File: src/rtl/refund_defs_pkg.sv
// Shared definitions for the refund dispenser: one-hot FSM encoding, coin
// denominations and request entry width.
package refund_defs;

  localparam int STATE_W         = 9;
  localparam int COIN_ONE_UNITS  = 2;
  localparam int COIN_HALF_UNITS = 1;
  localparam int DEF_AMT_W       = 3;
  localparam int ENTRY_W         = DEF_AMT_W + 1;

  typedef enum logic [STATE_W-1:0] {
    ST_IDLE      = 9'b0_0000_0001,
    ST_LOAD      = 9'b0_0000_0010,
    ST_COLA_FIRE = 9'b0_0000_0100,
    ST_COLA_WAIT = 9'b0_0000_1000,
    ST_COIN_SEL  = 9'b0_0001_0000,
    ST_COIN_FIRE = 9'b0_0010_0000,
    ST_COIN_WAIT = 9'b0_0100_0000,
    ST_DONE      = 9'b0_1000_0000,
    ST_FAULT     = 9'b1_0000_0000
  } state_t;

endpackage

File: src/rtl/refund_dispenser_req_fifo.sv
// Request queue for the refund dispenser: DEPTH entries of {cola, money}.
module refund_req_fifo
  import refund_defs::*;
#(
  parameter int DEPTH = 4,
  parameter int W     = ENTRY_W
) (
  input  logic         sys_clk,
  input  logic         sys_rst_n,
  input  logic         push,
  input  logic         pop,
  input  logic [W-1:0] din,
  output logic         full,
  output logic         empty,
  output logic [W-1:0] dout
);

  localparam int AW = $clog2(DEPTH);

  logic [W-1:0] mem_r [DEPTH];
  logic [AW:0]  wr_ptr_r;
  logic [AW:0]  rd_ptr_r;
  logic         do_push_s;
  logic         do_pop_s;

  // An extra pointer bit separates full from empty when the indices match.
  assign empty     = (wr_ptr_r == rd_ptr_r);
  assign full      = (wr_ptr_r[AW] != rd_ptr_r[AW]) && (wr_ptr_r[AW-1:0] == rd_ptr_r[AW-1:0]);
  assign do_pop_s  = pop && !empty;
  assign do_push_s = push && (!full || do_pop_s);
  assign dout      = mem_r[rd_ptr_r[AW-1:0]];

  // Pointer registers
  always_ff @(posedge sys_clk or negedge sys_rst_n) begin
    if (!sys_rst_n) begin
      wr_ptr_r <= {(AW+1){1'b0}};
      rd_ptr_r <= {(AW+1){1'b0}};
    end else begin
      if (do_push_s) wr_ptr_r <= wr_ptr_r + {{AW{1'b0}}, 1'b1};
      if (do_pop_s)  rd_ptr_r <= rd_ptr_r + {{AW{1'b0}}, 1'b1};
    end
  end

  // Storage array, write port only
  always_ff @(posedge sys_clk) begin
    if (do_push_s) mem_r[wr_ptr_r[AW-1:0]] <= din;
  end

endmodule

File: src/rtl/refund_dispenser.sv
// Refund dispenser: queues cola/change requests and drives actuators with
// drop-sensor confirmation. Optional macro DISPENSE_RETRY_EN re-pulses once on timeout.
module refund_dispenser
  import refund_defs::*;
#(
  parameter int PULSE_CYC   = 4,
  parameter int TIMEOUT_CYC = 1000,
  parameter int DEPTH       = 4,
  parameter int AMT_W       = 3
) (
  input  logic             sys_clk,
  input  logic             sys_rst_n,
  input  logic             req_valid,
  input  logic             req_cola,
  input  logic [AMT_W-1:0] req_money,
  output logic             req_ready,
  output logic             cola_fire,
  output logic             hop_one_fire,
  output logic             hop_half_fire,
  input  logic             sense_cola,
  input  logic             sense_coin,
  output logic             done,
  output logic             busy,
  output logic             fault,
  input  logic             fault_clr
);

  localparam int EW = AMT_W + 1;
  localparam int PW = $clog2(PULSE_CYC + 1);
  localparam int TW = $clog2(TIMEOUT_CYC + 1);
  localparam logic [PW-1:0]    PULSE_LAST = PW'(PULSE_CYC - 1);
  localparam logic [TW-1:0]    TMO_LAST   = TW'(TIMEOUT_CYC - 1);
  localparam logic [TW-1:0]    TMO_MAX    = TW'(TIMEOUT_CYC);
  localparam logic [AMT_W-1:0] ONE_UNITS  = AMT_W'(COIN_ONE_UNITS);
  localparam logic [AMT_W-1:0] HALF_UNITS = AMT_W'(COIN_HALF_UNITS);

  state_t           state_r, state_s;
  logic [AMT_W-1:0] rem_r, rem_s;
  logic             sel_one_r, sel_one_s;
  logic [PW-1:0]    pulse_cnt_r, pulse_cnt_s;
  logic [TW-1:0]    wait_cnt_r, wait_cnt_s;
  logic             seen_r, seen_s;
  logic             retry_r, retry_s;
  logic             full_s, empty_s, push_s, pop_s;
  logic [EW-1:0]    head_s;

  // Empty requests are acknowledged but never occupy a queue slot.
  assign req_ready = !full_s && (state_r != ST_FAULT);
  assign push_s    = req_valid && req_ready && (req_cola || (req_money != {AMT_W{1'b0}}));

  refund_req_fifo #(.DEPTH(DEPTH), .W(EW)) u_fifo (
    .sys_clk   (sys_clk),
    .sys_rst_n (sys_rst_n),
    .push      (push_s),
    .pop       (pop_s),
    .din       ({req_cola, req_money}),
    .full      (full_s),
    .empty     (empty_s),
    .dout      (head_s)
  );

  // State and datapath registers
  always_ff @(posedge sys_clk or negedge sys_rst_n) begin
    if (!sys_rst_n) begin
      state_r     <= ST_IDLE;
      rem_r       <= {AMT_W{1'b0}};
      sel_one_r   <= 1'b0;
      pulse_cnt_r <= {PW{1'b0}};
      wait_cnt_r  <= {TW{1'b0}};
      seen_r      <= 1'b0;
      retry_r     <= 1'b0;
    end else begin
      state_r     <= state_s;
      rem_r       <= rem_s;
      sel_one_r   <= sel_one_s;
      pulse_cnt_r <= pulse_cnt_s;
      wait_cnt_r  <= wait_cnt_s;
      seen_r      <= seen_s;
      retry_r     <= retry_s;
    end
  end

  // Next-state logic; counters and sense memory default to zero outside their states
  always_comb begin
    state_s     = state_r;
    rem_s       = rem_r;
    sel_one_s   = sel_one_r;
    pulse_cnt_s = {PW{1'b0}};
    wait_cnt_s  = {TW{1'b0}};
    seen_s      = 1'b0;
    retry_s     = retry_r;
    pop_s       = 1'b0;
    case (state_r)
      ST_IDLE: begin
        retry_s = 1'b0;
        if (!empty_s) state_s = ST_LOAD;
        else          state_s = ST_IDLE;
      end
      ST_LOAD: begin
        pop_s   = 1'b1;
        retry_s = 1'b0;
        rem_s   = head_s[AMT_W-1:0];
        if (head_s[AMT_W]) state_s = ST_COLA_FIRE;
        else               state_s = ST_COIN_SEL;
      end
      ST_COLA_FIRE, ST_COIN_FIRE: begin
        seen_s = seen_r | ((state_r == ST_COLA_FIRE) ? sense_cola : sense_coin);
        if (pulse_cnt_r == PULSE_LAST) begin
          state_s = (state_r == ST_COLA_FIRE) ? ST_COLA_WAIT : ST_COIN_WAIT;
        end else begin
          pulse_cnt_s = pulse_cnt_r + {{(PW-1){1'b0}}, 1'b1};
        end
      end
      ST_COLA_WAIT, ST_COIN_WAIT: begin
        if (seen_r || ((state_r == ST_COLA_WAIT) ? sense_cola : sense_coin)) begin
          state_s = ST_COIN_SEL;
          retry_s = 1'b0;
        end else if (wait_cnt_r == TMO_LAST) begin
`ifdef DISPENSE_RETRY_EN
          if (!retry_r) begin
            state_s = (state_r == ST_COLA_WAIT) ? ST_COLA_FIRE : ST_COIN_FIRE;
            retry_s = 1'b1;
          end else begin
            state_s = ST_FAULT;
          end
`else
          state_s = ST_FAULT;
`endif
        end else begin
          wait_cnt_s = (wait_cnt_r == TMO_MAX) ? wait_cnt_r : wait_cnt_r + {{(TW-1){1'b0}}, 1'b1};
        end
      end
      ST_COIN_SEL: begin
        retry_s = 1'b0;
        if (rem_r >= ONE_UNITS) begin
          sel_one_s = 1'b1;
          rem_s     = rem_r - ONE_UNITS;
          state_s   = ST_COIN_FIRE;
        end else if (rem_r == HALF_UNITS) begin
          sel_one_s = 1'b0;
          rem_s     = rem_r - HALF_UNITS;
          state_s   = ST_COIN_FIRE;
        end else begin
          state_s = ST_DONE;
        end
      end
      ST_DONE:  state_s = ST_IDLE;
      ST_FAULT: begin
        if (fault_clr) state_s = ST_IDLE;
        else           state_s = ST_FAULT;
      end
      default:  state_s = ST_IDLE;
    endcase
  end

  // Moore decode from the state register keeps at most one actuator active.
  assign cola_fire     = (state_r == ST_COLA_FIRE);
  assign hop_one_fire  = (state_r == ST_COIN_FIRE) && sel_one_r;
  assign hop_half_fire = (state_r == ST_COIN_FIRE) && !sel_one_r;
  assign done          = (state_r == ST_DONE);
  assign fault         = (state_r == ST_FAULT);
  assign busy          = !empty_s || (state_r != ST_IDLE);

endmodule

File: config.mk
export PLATFORM = ihp-sg13g2
export DESIGN_NAME = refund_dispenser
export DESIGN_NICKNAME = d
export VERILOG_FILES = /design/src/rtl/refund_defs_pkg.sv /design/src/rtl/refund_dispenser_req_fifo.sv /design/src/rtl/refund_dispenser.sv
export SDC_FILE = /design/constraint.sdc
export NUM_CORES = 1
export LEC_CHECK = 0
export BUFFER_PORTS_ARGS = -buffer_cell sg13g2_buf_2
export CORE_MARGIN = 20
export CORE_UTILIZATION = 55
export CTS_CLUSTER_DIAMETER = 120
export CTS_CLUSTER_SIZE = 6
export DETAILED_ROUTE_END_ITERATION = 6
export PLACE_DENSITY = 0.76
export SLEW_MARGIN = 20
export SYNTH_ARGS = -nofsm -noshare
export SYNTH_HDL_FRONTEND = slang
export SYNTH_SLANG_ARGS = --single-unit
File: constraint.sdc
create_clock -name sys_clk -period 1.66 [get_ports sys_clk]
set_input_delay 0.166 -clock sys_clk [delete_from_list [all_inputs] [get_ports sys_clk]]
set_output_delay 0.166 -clock sys_clk [all_outputs]
set_load 0.005 [all_outputs]
; Yosys cells after proc, flatten, opt, wreduce, memory -nomap -nowiden
; Memory sizes are Yosys's and may differ from the RTL's.
; Index checks and enable logic that the tools add are counted.
[word_totals]
mem_bits_rw = 16
ff_bits = 33
wordCells = 89
memories = 1
[mem_list]
columns = memory, depth, width, read_ports, rd_ports_with_merged_regs, wr, line
row1 = u_fifo.mem_r, 4, 4, 1, 0, 1, refund_dispenser_req_fifo.sv:20  ; logic [W-1:0] mem_r [DEPTH];
[classes]
mux = 27
magnitude_cmp = 1
n_reduce_logical = 23
eq_ne = 22
n_bitwise = 1
add_sub_neg = 6
[ops]
columns = operator, n
row1 = 9-bit one-hot mux with 6 select lines, 1
row2 = 10-bit two-way mux, 4
row3 = 9-bit two-way mux, 4
row4 = "10-bit == test, second input constant", 2
row5 = 8-bit two-way mux, 2
row6 = 3-bit two-way mux, 4
row7 = "10-bit by 1-bit adder with 10-bit output, second input constant", 1
row8 = "3-bit by 1-bit adder with 3-bit output, second input constant", 3
row9 = "9-bit by 1-bit == test with 1-bit output, second input constant", 1
row10 = "9-bit by 2-bit == test with 1-bit output, second input constant", 1
row11 = "9-bit by 3-bit == test with 1-bit output, second input constant", 1
row12 = "9-bit by 4-bit == test with 1-bit output, second input constant", 1
row13 = "9-bit by 5-bit == test with 1-bit output, second input constant", 1
row14 = "9-bit by 6-bit == test with 1-bit output, second input constant", 1
row15 = "9-bit by 7-bit == test with 1-bit output, second input constant", 1
row16 = "9-bit by 8-bit == test with 1-bit output, second input constant", 1
row17 = "9-bit == test, second input constant", 1
row18 = "9-bit by 1-bit != test with 1-bit output, second input constant", 1
row19 = "9-bit != test, second input constant", 1
row20 = 1-bit logical AND, 8
row21 = 1-bit two-way mux, 8
row22 = 7-bit two-way mux, 1
row23 = "3-bit != test, second input constant", 2
row24 = 3-bit one-hot mux with 2 select lines, 1
row25 = other kinds (19), 28

; Logic depth before layout (Yosys ltp)
; Gate-level depths: netlist of the first run.
[logic_depth]
word_depth = 9
depth_mapped = 7

; By module
; A second synthesis of the first run with hierarchy kept.
[unflattened]
hier_cells = 225
hier_area_um2 = 4525.0
[by_module_without_submodules]
columns = module, n_inst, cells_per_inst, area_per_inst_um2, seq_area_each_um2
row1 = refund_dispenser, 1, 153, 2616.3, 1322.7
row2 = refund_req_fifo, 1, 72, 1908.7, 1077.8

; Worst setup path after synthesis of the first run
; No wires, ideal clock.
[synth_timing]
path_kind = register to register
from = register u_fifo.rd_ptr_r[0]
to = memory u_fifo.mem_r[2][0] (netlist name)
path_buffers = 1
arrival_ns = 1.208
required_ns = 1.542
path_stages_with_launch = 7
setup_slack_ns = 0.334
path_cell_list = dfrbpq_1 -> buf_16 -> xor2_1 -> nor2_1 -> a221oi_1 -> nand3b_1 -> mux2_1
[synth_between]
elab_chain_len = 9
elab_cells_between_ends = 13
classes_between = eq/ne: 2 / mux: 2 / reduce/logical: 9
[synth_rtl]
columns = element, line
row1 = start: declaration, refund_dispenser_req_fifo.sv:22  ; logic [AW:0] rd_ptr_r;
row2 = start signal: assignment, refund_dispenser_req_fifo.sv:37  ; rd_ptr_r <= {(AW+1){1'b0}};
row3 = start signal: assignment, refund_dispenser_req_fifo.sv:40  ; if (do_pop_s) rd_ptr_r <= rd_ptr_r + {{AW{1'b0}}, 1'b1};
row4 = 2-bit == test, refund_dispenser_req_fifo.sv:28  ; assign full = (wr_ptr_r[AW] != rd_ptr_r[AW]) && (wr_ptr_r[AW-1:0] == rd_ptr_r[AW-1:0]);
row5 = 1-bit logical AND, refund_dispenser_req_fifo.sv:28
row6 = 1-bit zero test, "refund_dispenser_req_fifo.sv:30, refund_dispenser.sv:48"
row7 = 1-bit logical AND, refund_dispenser.sv:48  ; assign req_ready = !full_s && (state_r != ST_FAULT);
row8 = 1-bit logical AND (2 in a row), refund_dispenser.sv:49  ; assign push_s = req_valid && req_ready && (req_cola || (req_money != {AMT_W{1'b0}}));
row9 = 1-bit logical AND (*), refund_dispenser_req_fifo.sv:30  ; assign do_push_s = push && (!full || do_pop_s);
row10 = 1-bit two-way mux (*), refund_dispenser_req_fifo.sv:46  ; if (do_push_s) mem_r[wr_ptr_r[AW-1:0]] <= din;
row11 = 1-bit two-way mux (not written as such) (*), refund_dispenser_req_fifo.sv:46
row12 = end: declaration, refund_dispenser_req_fifo.sv:20
; Every way passes the cells marked *; elsewhere a longest branch is shown, timed or not.

; Worst setup path after layout of the first run
[layout_timing]
from = register state_r[1]
to = output hop_one_fire
[layout_between]
elab_chain_len = 2
[layout_rtl]
columns = element, line
row1 = start: declaration, refund_dispenser.sv:37  ; state_t state_r, state_s;
row2 = start signal: assignment, refund_dispenser.sv:73  ; state_r <= state_s;
row3 = 9-bit by 6-bit == test with 1-bit output, refund_dispenser.sv:158  ; assign hop_one_fire = (state_r == ST_COIN_FIRE) && sel_one_r;
row4 = 1-bit logical AND, refund_dispenser.sv:158
row5 = end: declaration, refund_dispenser.sv:18  ; output logic hop_one_fire,
; Every way passes these cells.

==> impl_results.md, run 1 <==
* Outcome: finished clean
* Critical-path cell list: nand2b_1 > nor4_2 > buf_1 > nand2_1 > nor3_1 > buf_2
* Largest net degree at the start of global routing at 9
* Share of cells above drive strength 1 at 9.38%
* DRC at 0
* # IOs at 17
* PwrDens at 745 nW/um^2
* Tmin final at roughly 1.5 ns
* Post-Synthesis Cells at roughly 240
* H-Tree Depth at 3
* Crit end category: output port
* Worst Setup Slack, final at roughly 0.12 ns
* Crit-path max cell delay at between 0.2 and 0.25 ns
* Simple-gate share of the synthesized area at 21.6%
* GRT Resource Usage Total at about 5.5%
* Worst EP arrival at 1.38 ns
* Final HPWL DP at about 5100 um
* Seq pwr share at between 60% and 70%
* Comb power frac at between 20% and 30%
* Final setup vio count at 0
* Peak Freq at between 600 and 700 MHz
* Vias/cell at 6.09
* Synth Warn # at 1
* Area grow syn2layout at 8.87%
* Diodes inserted at 0
* Routability cong. at 0.492
* Clock latency at the later pin of the worst-skew pair at 0.23 ns
* Rows at 23
* Global-route wire length before repair at 10700 um
* Largest family of logic cells by synthesized area: simple AND/OR/NAND/NOR gates
* Critical Path Start Type: flop
* Hold-fix buffers at CTS at 0
* Peak supply drop at 10100 uV
* Leak at 204 nW
* Post-synthesis register bit count at 49
* XOR/XNOR share of the synthesized area at ~6.7%
* Slew Limit Headroom at 84.7%
* Remaining antenna violation count at 0
* Post-synthesis area per instance at 19.2 um^2
* Post-synthesis mux area share at 10.9%
* CP max stage cell: dfrbpq_1
* Clock power frac at between 10% and 20%
* # Taps at 0
* Post-synthesis cell type count at 31
* Clk sinks at 49
* Layout Utilization at 63.0%
* Drt first pass iters at 4
* Worst-Margin Slew at 0.385 ns
* Clk root buf: buf_4
* Die area at 17200 um^2
* Commonest non-fill, non-tap cell in the layout: dfrbpq_1
* CTS tree: built
* Complex-gate fraction of the synthesized area at 4.81%
* Synthesized area at around 4600 um^2
* Sw Share at 23.2%
* Fin nets at 293
* Critical path required time at 1.49 ns
* Final Max Tran Viols at 0
* Max Cap Viol at 0
* Number of buffer and inverter stages on the critical path at 2
* Final Skew at 0.00411 ns
* Grt ovf at 0
* Fin Hold WS at 0.144 ns
* Internal Power at 2.84 mW
* Port bufs at 16
* RSZ-0062 raised after global routing: false
* Setup bufs post-CTS at 0
* Pins over their fanout limit at 0
* Die X at 131 um
* Initial antenna violation count at 0
* Most frequent cells in the layout: dfrbpq_1, nor2_1, mux2_1, nand2_1, buf_2
* Die height at 131 um
* Hold Vio Cnt, Final at 0
* CP Class: reg2out
* CTS Buf Count at 9
* Sequential share of the synthesized area at 52.6%
* Critical path peak fanout at 6
* Hold Path Class: in2async
* Core Region at around 8000 um^2
* Sw Pwr at 0.857 mW
* Post-cts sizing count at 0
* Reg clk slew, reported paths at around 0.050 ns
* Vias in the first global route at roughly 1800
* Top Family by Delay on Critical Path: simple AND/OR/NAND/NOR gates
* Clk buf depth at 2
* Pre-CTS setup slack at 0.134 ns
* Initial DRC Count at 54
* Design Power at 3.70 mW
* Setup TNS at 0 ns
* Initial Util at 57.8%
* Period utilization at 93.0%
* Routed WL at roughly 6600 um
* Vias at between 1500 and 2000
* WL/cell at 23.0 um
## registers in the layout (all words and copies together), names as in the netlist
name             cells
pulse_cnt_r          3
wait_cnt_r          10
u_fifo.mem_r        16
sel_one_r            1
seen_r               1
rem_r                3
state_r              9
u_fifo.rd_ptr_r      3
u_fifo.wr_ptr_r      3
## power by group through the flow
stage / Combinational (mW) / Sequential [mW] / Clock [mW]
4_1_cts: 0.955 / 2.27 / 0.486
5_1_grt: 1.05 / 2.30 / 0.529
3_3_place_gp: 0.923 / 2.28 / 0
6_report: 0.957 / 2.27 / 0.472
3_5_place_dp: 0.946 / 2.30 / 0
2_1_floorplan: 0.844 / 2.24 / 0
## per-stage QoR
step / std cells / area, um^2
CTS: 288 / 4960
finish: 288 / 4970
floorplan: 252 / 4670
global placement: 272 / 4790
detailed placement: 272 / 4790
global route: 288 / 4970
## layer usage
layer,up-vias,wire [um],track usage (%)
Metal1,944,-,-
Metal2,780,3560,13.7
Metal3,31,2880,8.74
Metal4,0,174,0.109
Metal5,-,0,0
## cells by family (layout without fill, tap and decap cells)
group / Yosys count / count (layout)
other: 1 / 16
AO/OA/AOI/OAI: 20 / 20
flip-flops: 49 / 49
XOR/XNOR: 21 / 21
multiplexers: 23 / 23
buffers and inverters: 14 / 50
AND/OR/NAND/NOR: 109 / 109
## cell type report
| class | count | area, um^2 |
|---|---|---|
| Fill cell | 411 | 2920 |
| Sequential cell | 49 | 2400 |
| Multi-Input combinational cell | 173 | 2020 |
| Timing Repair Buffer | 27 | 227 |
| Clock buffer | 9 | 131 |
| Tie cell | 16 | 116 |
| Clock inverter | 7 | 38.1 |
| Inverter | 7 | 38.1 |
## synth_stat cells, drive strengths merged
master | n | area share, %
nand2b | 7 | 1.4
nand3b | 3 | 0.84
nor3 | 14 | 2.8
nand2 | 17 | 2.7
and4 | 5 | 1.6
or2 | 6 | 1.2
and3 | 1 | 0.28
or4 | 3 | 0.95
mux2 | 19 | 7.6
mux4 | 4 | 3.3
a22oi | 1 | 0.24
or3 | 2 | 0.56
a221oi | 2 | 0.64
nand4 | 1 | 0.24
a21o | 7 | 1.9
inv | 7 | 0.84
nor2 | 28 | 4.5
tiehi | 1 | 0.16
xnor2 | 11 | 3.5
nand3 | 6 | 1.2
dfrbpq | 49 | 53
a21oi | 6 | 1.2
nor4 | 5 | 1.2
xor2 | 10 | 3.2
o21ai | 4 | 0.80
nor2b | 7 | 1.4
and2 | 4 | 0.80
buf | 7 | 2.4
## path summary, 6_finish.rpt
path | slack, ns | from | cells after the start | to
setup reg to reg | 0.13 | u_fifo.wr_ptr_r[0]$_DFFE_PN0P_ | 5 | u_fifo.mem_r[2][0]$_DFFE_PP_
hold reg to reg | 0.27 | pulse_cnt_r[2]$_DFF_PN0_ | 2 | pulse_cnt_r[2]$_DFF_PN0_
min in group sys_clk | 0.16 | req_cola | 2 | u_fifo.mem_r[1][3]$_DFFE_PP_
setup / recovery | 0.12 | state_r[1]$_DFFE_PN0P_ | 6 | hop_one_fire
hold / removal | 0.14 | sys_rst_n | 1 | pulse_cnt_r[1]$_DFF_PN0_
max in group asynchronous | 1.10 | sys_rst_n | 3 | wait_cnt_r[7]$_DFFE_PN0P_
Power figures use the tool's default switching activity.
==> inputs of run 2 (changes only) <==
--- a/config.mk
+++ b/config.mk
@@ -7,11 +7,12 @@
 export LEC_CHECK = 0
 export BUFFER_PORTS_ARGS = -buffer_cell sg13g2_buf_2
 export CORE_MARGIN = 20
-export CORE_UTILIZATION = 55
+export CORE_UTILIZATION = 54
 export CTS_CLUSTER_DIAMETER = 120
 export CTS_CLUSTER_SIZE = 6
 export DETAILED_ROUTE_END_ITERATION = 6
-export PLACE_DENSITY = 0.76
+export PLACE_DENSITY = 0.78
+export SKIP_LAST_GASP = 1
 export SLEW_MARGIN = 20
 export SYNTH_ARGS = -nofsm -noshare
 export SYNTH_HDL_FRONTEND = slang
==> constraint.sdc (replaced) <==
create_clock -name sys_clk -period 1.4 [get_ports sys_clk]
set_input_delay 0.14 -clock sys_clk [delete_from_list [all_inputs] [get_ports sys_clk]]
set_output_delay 0.14 -clock sys_clk [all_outputs]
set_load 0.005 [all_outputs]
==> impl_results.md, run 2 (synthesized netlist as in run 1, its figures left out) <==
* GRT Resource Usage Total at under 10%
* CTS tree: built
* Vias at ~1800
* Final instance area at 5100 um^2
* Hold Path Class: in2async
* Global-route wire length before repair at 11000 um
* Filler Cells Inserted at 399
* WL/cell at 23.1 um
* Final Non-Filler Cells at 300
* Share of cells above drive strength 1 at 12.3%
* DRC at 0
* Area grow syn2layout at 11.9%
* Critical Path Start Type: flop
* Crit end category: flop
* Top Family by Delay on Critical Path: compound AO/OA/AOI/OAI gates
* Clk buf depth at 2
* Core Region at 7970 um^2
* Worst-Margin Slew at 0.391 ns
* PwrDens at 882 nW/um^2
* # IOs at 17
* Grt ovf at 0
* Final Max Tran Viols at 0
* Internal Power at 3.45 mW
* Clock latency at the later pin of the worst-skew pair at ~0.23 ns
* Pins over their fanout limit at 0
* Sw Share at 23.4%
* Placed instance area at 4820 um^2
* Crit-path max cell delay at 0.35 ns
* Slew Limit Headroom at 84.4%
* Die height at 132 um
* Clock power frac at 12.4%
* Initial antenna violation count at 0
* Number of buffer and inverter stages on the critical path at 2
* Flip-flop and latch area at 2400 um^2
* CTS Buf Count at 9
* Final setup vio count at 0
* Worst EP arrival at 1.44 ns
* Commonest non-fill, non-tap cell in the layout: dfrbpq_1
* Period utilization at between 90% and 100%
* Initial DRC Count at roughly 110
* Routability cong. at 0.495
* Max Cap Viol at 0
* Multi-input logic area at 2040 um^2
* Comb power frac at between 20% and 30%
* Layout Utilization at between 60% and 70%
* Clk root buf: buf_4
* Seq pwr share at 59.4%
* Initial Util at 57.2%
* Clk sinks at 49
* Largest net degree at the start of global routing at 9
* Leak at 205 nW
* Peak Freq at 753 MHz
* CP max stage cell: a221oi_1
* Fin nets at 305
* Reg clk slew, reported paths at around 0.05 ns
* Hold Vio Cnt, Final at 0
* Vias/cell at 6.16
* Remaining antenna violation count at 0
* Sw Pwr at roughly 1.1 mW
* Reg2Reg Setup Slack at 0.07 ns
* Vias in the first global route at between 1500 and 2000
* Outcome: finished clean
* Critical path peak fanout at 5
* Diodes inserted at 0
* Most frequent cells in the layout: dfrbpq_1, nor2_1, mux2_1, buf_2, buf_1
* Hold-fix buffers at CTS at 0
* # Taps at 0
* Drt first pass iters at 4
* CP Class: reg2reg
* Critical-path cell list: nand2b_1 > nor4_2 > buf_1 > a221oi_1 > nand3b_1 > buf_4 > mux2_1
* Final HPWL DP at 5140 um
* Port bufs at 16
* Die area at 17400 um^2
* Die X at 132 um
* Peak supply drop at 7000 uV
* Design Power at 4.50 mW
* Tmin final at roughly 1.3 ns
* Critical path required time at 1.51 ns
* Routed WL at 6920 um
* Max reg flops at 16
* H-Tree Depth at 3
* Final Skew at 0.00337 ns
* DP Cell Count at 277
* Rows at 23
## run 2: layer usage
| layer | GRT usage (%) | wire length [um] | part of all wire [%] |
|---|---|---|---|
| Metal4 | 0 | 136 | 2.0 |
| Metal2 | 14.1 | 3720 | 54 |
| Metal5 | 0 | 0 | 0 |
| Metal3 | 8.71 | 3070 | 44 |
## run 2: timing repair
action,CTS,global route
setup buffers,2,5
pin swaps,1,3
endpoints found under the setup margin,15,15
resized for setup,2,6
## run 2: per-stage QoR
step	worst slack, ns	TNS, ns	hold WS (ns)
floorplan	0.0740	0	0.237
global route	-0.0378	-0.338	0.121
global placement	0.0701	0	0.257
CTS	0.0196	0	0.121
finish	0.0717	0	0.130
detailed placement	-0.0207	-0.0657	0.264
## run 2: power groups by stage
stage | Clock, mW | Sequential [mW] | Combinational (mW)
6_report | 0.559 | 2.67 | 1.27
3_3_place_gp | 0 | 2.68 | 1.14
2_1_floorplan | 0 | 2.65 | 1.00
3_5_place_dp | 0 | 2.69 | 1.18
4_1_cts | 0.577 | 2.66 | 1.21
5_1_grt | 0.625 | 2.70 | 1.39
## run 2: worst paths after layout
path                       cells past startpoint                              to                     start
max in group asynchronous                      3  u_fifo.wr_ptr_r[2]$_DFFE_PN0P_                 sys_rst_n
min                                            1       wait_cnt_r[1]$_DFFE_PN0P_                 sys_rst_n
max reg2reg                                    7    u_fifo.mem_r[1][2]$_DFFE_PP_    state_r[1]$_DFFE_PN0P_
min reg2reg                                    2        pulse_cnt_r[2]$_DFF_PN0_  pulse_cnt_r[2]$_DFF_PN0_
min in group sys_clk                           2    u_fifo.mem_r[2][0]$_DFFE_PP_              req_money[0]
max                                            7    u_fifo.mem_r[1][2]$_DFFE_PP_    state_r[1]$_DFFE_PN0P_
## run 2: layout make-up
cell class                 count  share of cell area, %
sequential                    49                   47.1
multi-input combinational    173                   39.9
timing repair buffer          39                   6.61
clock buffer                   9                   2.56
tie                           16                   2.28
clock inverter                 7                  0.747
inverter                       7                  0.747
==> inputs of run 3 (changes only) <==
--- a/config.mk
+++ b/config.mk
@@ -5,7 +5,8 @@
 export SDC_FILE = /design/constraint.sdc
 export NUM_CORES = 1
 export LEC_CHECK = 0
-export BUFFER_PORTS_ARGS = -buffer_cell sg13g2_buf_2
+export ABC_CLOCK_PERIOD_IN_PS = 1400
+export BUFFER_PORTS_ARGS = -buffer_cell sg13g2_buf_4
 export CORE_MARGIN = 20
 export CORE_UTILIZATION = 54
 export CTS_CLUSTER_DIAMETER = 120
==> impl_results.md, run 3 (synthesized netlist as in run 1, its figures left out) <==
* WL/cell at between 20 and 25 um
* Vias/cell at 6.06
* Worst r2r path cells at 6
* Die X at 132 um
* PwrDens at 870 nW/um^2
* Grt Metal2 use at 14.4%
* Tmin final at 1.34 ns
* Remaining antenna violation count at 0
* Global routing usage on Metal3 at under 10%
* Crit-path max cell delay at 0.22 ns
* Clk root buf: buf_4
* Area grow syn2layout at 14.2%
* Vias at 1837
* Period utilization at 95.6%
* Seq pwr share at 59.3%
* Leak at 200 nW
* Critical path required time at between 1 and 1.5 ns
* Initial antenna violation count at 0
* Initial DRC Count at 73
* Final Skew at 0.00410 ns
* Fin nets at between 300 and 400
* # IOs at 17
* CTS tree: built
* Comb power frac at 28.3%
* Slew Limit Headroom at roughly nine tenths
* Global-route wire length before repair at 11000 um
* Most frequent cells in the layout: dfrbpq_1, nor2_1, buf_4, buf_1, mux2_1
* Outcome: finished clean
* Max reg flops at 16
* Clock power frac at 12.4%
* Core Region at roughly 8000 um^2
* Peak supply drop at between 10000 and 15000 uV
* Hold Vio Cnt, Final at 0
* CP max stage cell: dfrbpq_1
* CTS Buf Count at 9
* Pre-CTS setup slack at -0.0202 ns
* Final setup vio count at 0
* Rows at 23
* Die area at 17400 um^2
* Initial Util at 57.2%
* Final Non-Filler Cells at 303
* Max Cap Viol at 0
* Sw Pwr at 1.06 mW
* Hold Path Class: in2async
* Busiest layer in global routing: Metal2
* Largest net degree at the start of global routing at 9
* GRT Metal4 Usage at 0.0810%
* Worst Setup Slack, final at roughly 0.06 ns
* H-Tree Depth at 3
* Grt ovf at 0
* Clk buf depth at 2
* Critical-path cell list: nand2b_1 > nor4_2 > buf_1 > nand2_2 > nor3_2 > buf_4
* CP Class: reg2out
* Drt first pass iters at 4
* Worst-Margin Slew at approximately 0.27 ns
* Sw Share at 23.5%
* Critical Path Start Type: flop
* Routed WL at 6950 um
* DP Cell Count at 277
* # Taps at 0
* Pins over their fanout limit at 0
* Diodes inserted at 0
* Clk sinks at 49
* GRT Resource Usage Total at between 5 and 6%
* Peak Freq at 747 MHz
* Critical path peak fanout at 5
* Hold-fix buffers at CTS at 0
* Internal Power at 3.46 mW
* Worst EP arrival at 1.20 ns
* Final Max Tran Viols at 0
* Port bufs at 16
* Routability cong. at between 0.4 and 0.5
* DRC at 0
* Reg clk slew, reported paths at 0.05 ns
* Clock latency at the later pin of the worst-skew pair at 0.23 ns
* Commonest non-fill, non-tap cell in the layout: dfrbpq_1
* Crit end category: output port
* Share of cells above drive strength 1 at 12.2%
* Fin Hold WS at 0.113 ns
* Die height at 132 um
* Final HPWL DP at 5150 um
* Vias in the first global route at 1799
run 3: changes by cell type in the layout (fill, tap and decap cells not counted):
cell      previous run  this run
buf_1               18        20
buf_2               18         4
buf_4               12        27
dfrbpq_1            47        49
dfrbpq_2             2         0
nor2_1              28        27
nor2_2               0         1
run 3: metrics by stage:
step / setup TNS (ns) / util, % / power (mW) / area (um^2)
after floorplan: 0 / - / 3.65 / 4670
after global placement: 0 / 61.6 / 3.87 / 4910
after detailed placement: -0.0501 / 61.6 / 3.89 / 4910
after CTS: 0 / 64.5 / 4.48 / 5140
after global routing: -0.0511 / 65.3 / 4.73 / 5210
final: 0 / 65.3 / 4.53 / 5210
run 3: metal layers:
metal	routed length, um	part of all wire (%)
Metal4	107	1.5
Metal3	2930	42
Metal2	3910	56
Metal5	0	0
run 3: cell type report:
type	count	area (um^2)
Fill cell	392	2760
Sequential cell	49	2400
Multi-Input combinational cell	173	2040
Timing Repair Buffer	42	443
Clock buffer	9	131
Tie cell	16	116
Clock inverter	7	38.1
Inverter	7	38.1
run 3: path summary, 6_finish.rpt:
kind                                     startpoint                              to  slack, ns
max                          state_r[1]$_DFFE_PN0P_                   hop_half_fire       0.06
min                                       sys_rst_n            rem_r[2]$_DFFE_PN0P_       0.11
max reg2reg                  state_r[3]$_DFFE_PN0P_  u_fifo.rd_ptr_r[2]$_DFFE_PN0P_       0.09
min reg2reg                pulse_cnt_r[2]$_DFF_PN0_        pulse_cnt_r[2]$_DFF_PN0_       0.27
max in group asynchronous                 sys_rst_n          state_r[1]$_DFFE_PN0P_       0.90
min in group sys_clk                       req_cola    u_fifo.mem_r[2][3]$_DFFE_PP_       0.11
run 3: power by group through the flow:
| stage | logic [mW] | clock network, mW | registers [mW] |
|---|---|---|---|
| final | 1.28 | 0.560 | 2.68 |
| after global routing | 1.39 | 0.624 | 2.71 |
| after global placement | 1.17 | 0 | 2.70 |
| after detailed placement | 1.18 | 0 | 2.71 |
| after floorplan | 1.00 | 0 | 2.65 |
| after CTS | 1.23 | 0.573 | 2.68 |
run 3: worst max-delay path: cells and delay by family, from the launching register on:
kind	cells	cell delay [ns]
and+or+nand+nor	4	0.50
buffers and inverters	2	0.25
DFF	1	0.22
run 3: repair_timing:
item,4_1_cts,5_1_grt
endpoints found under the setup margin,16,21
pin swaps,3,2
gates resized for setup,2,4
cloned,0,0
setup buffers,4,6
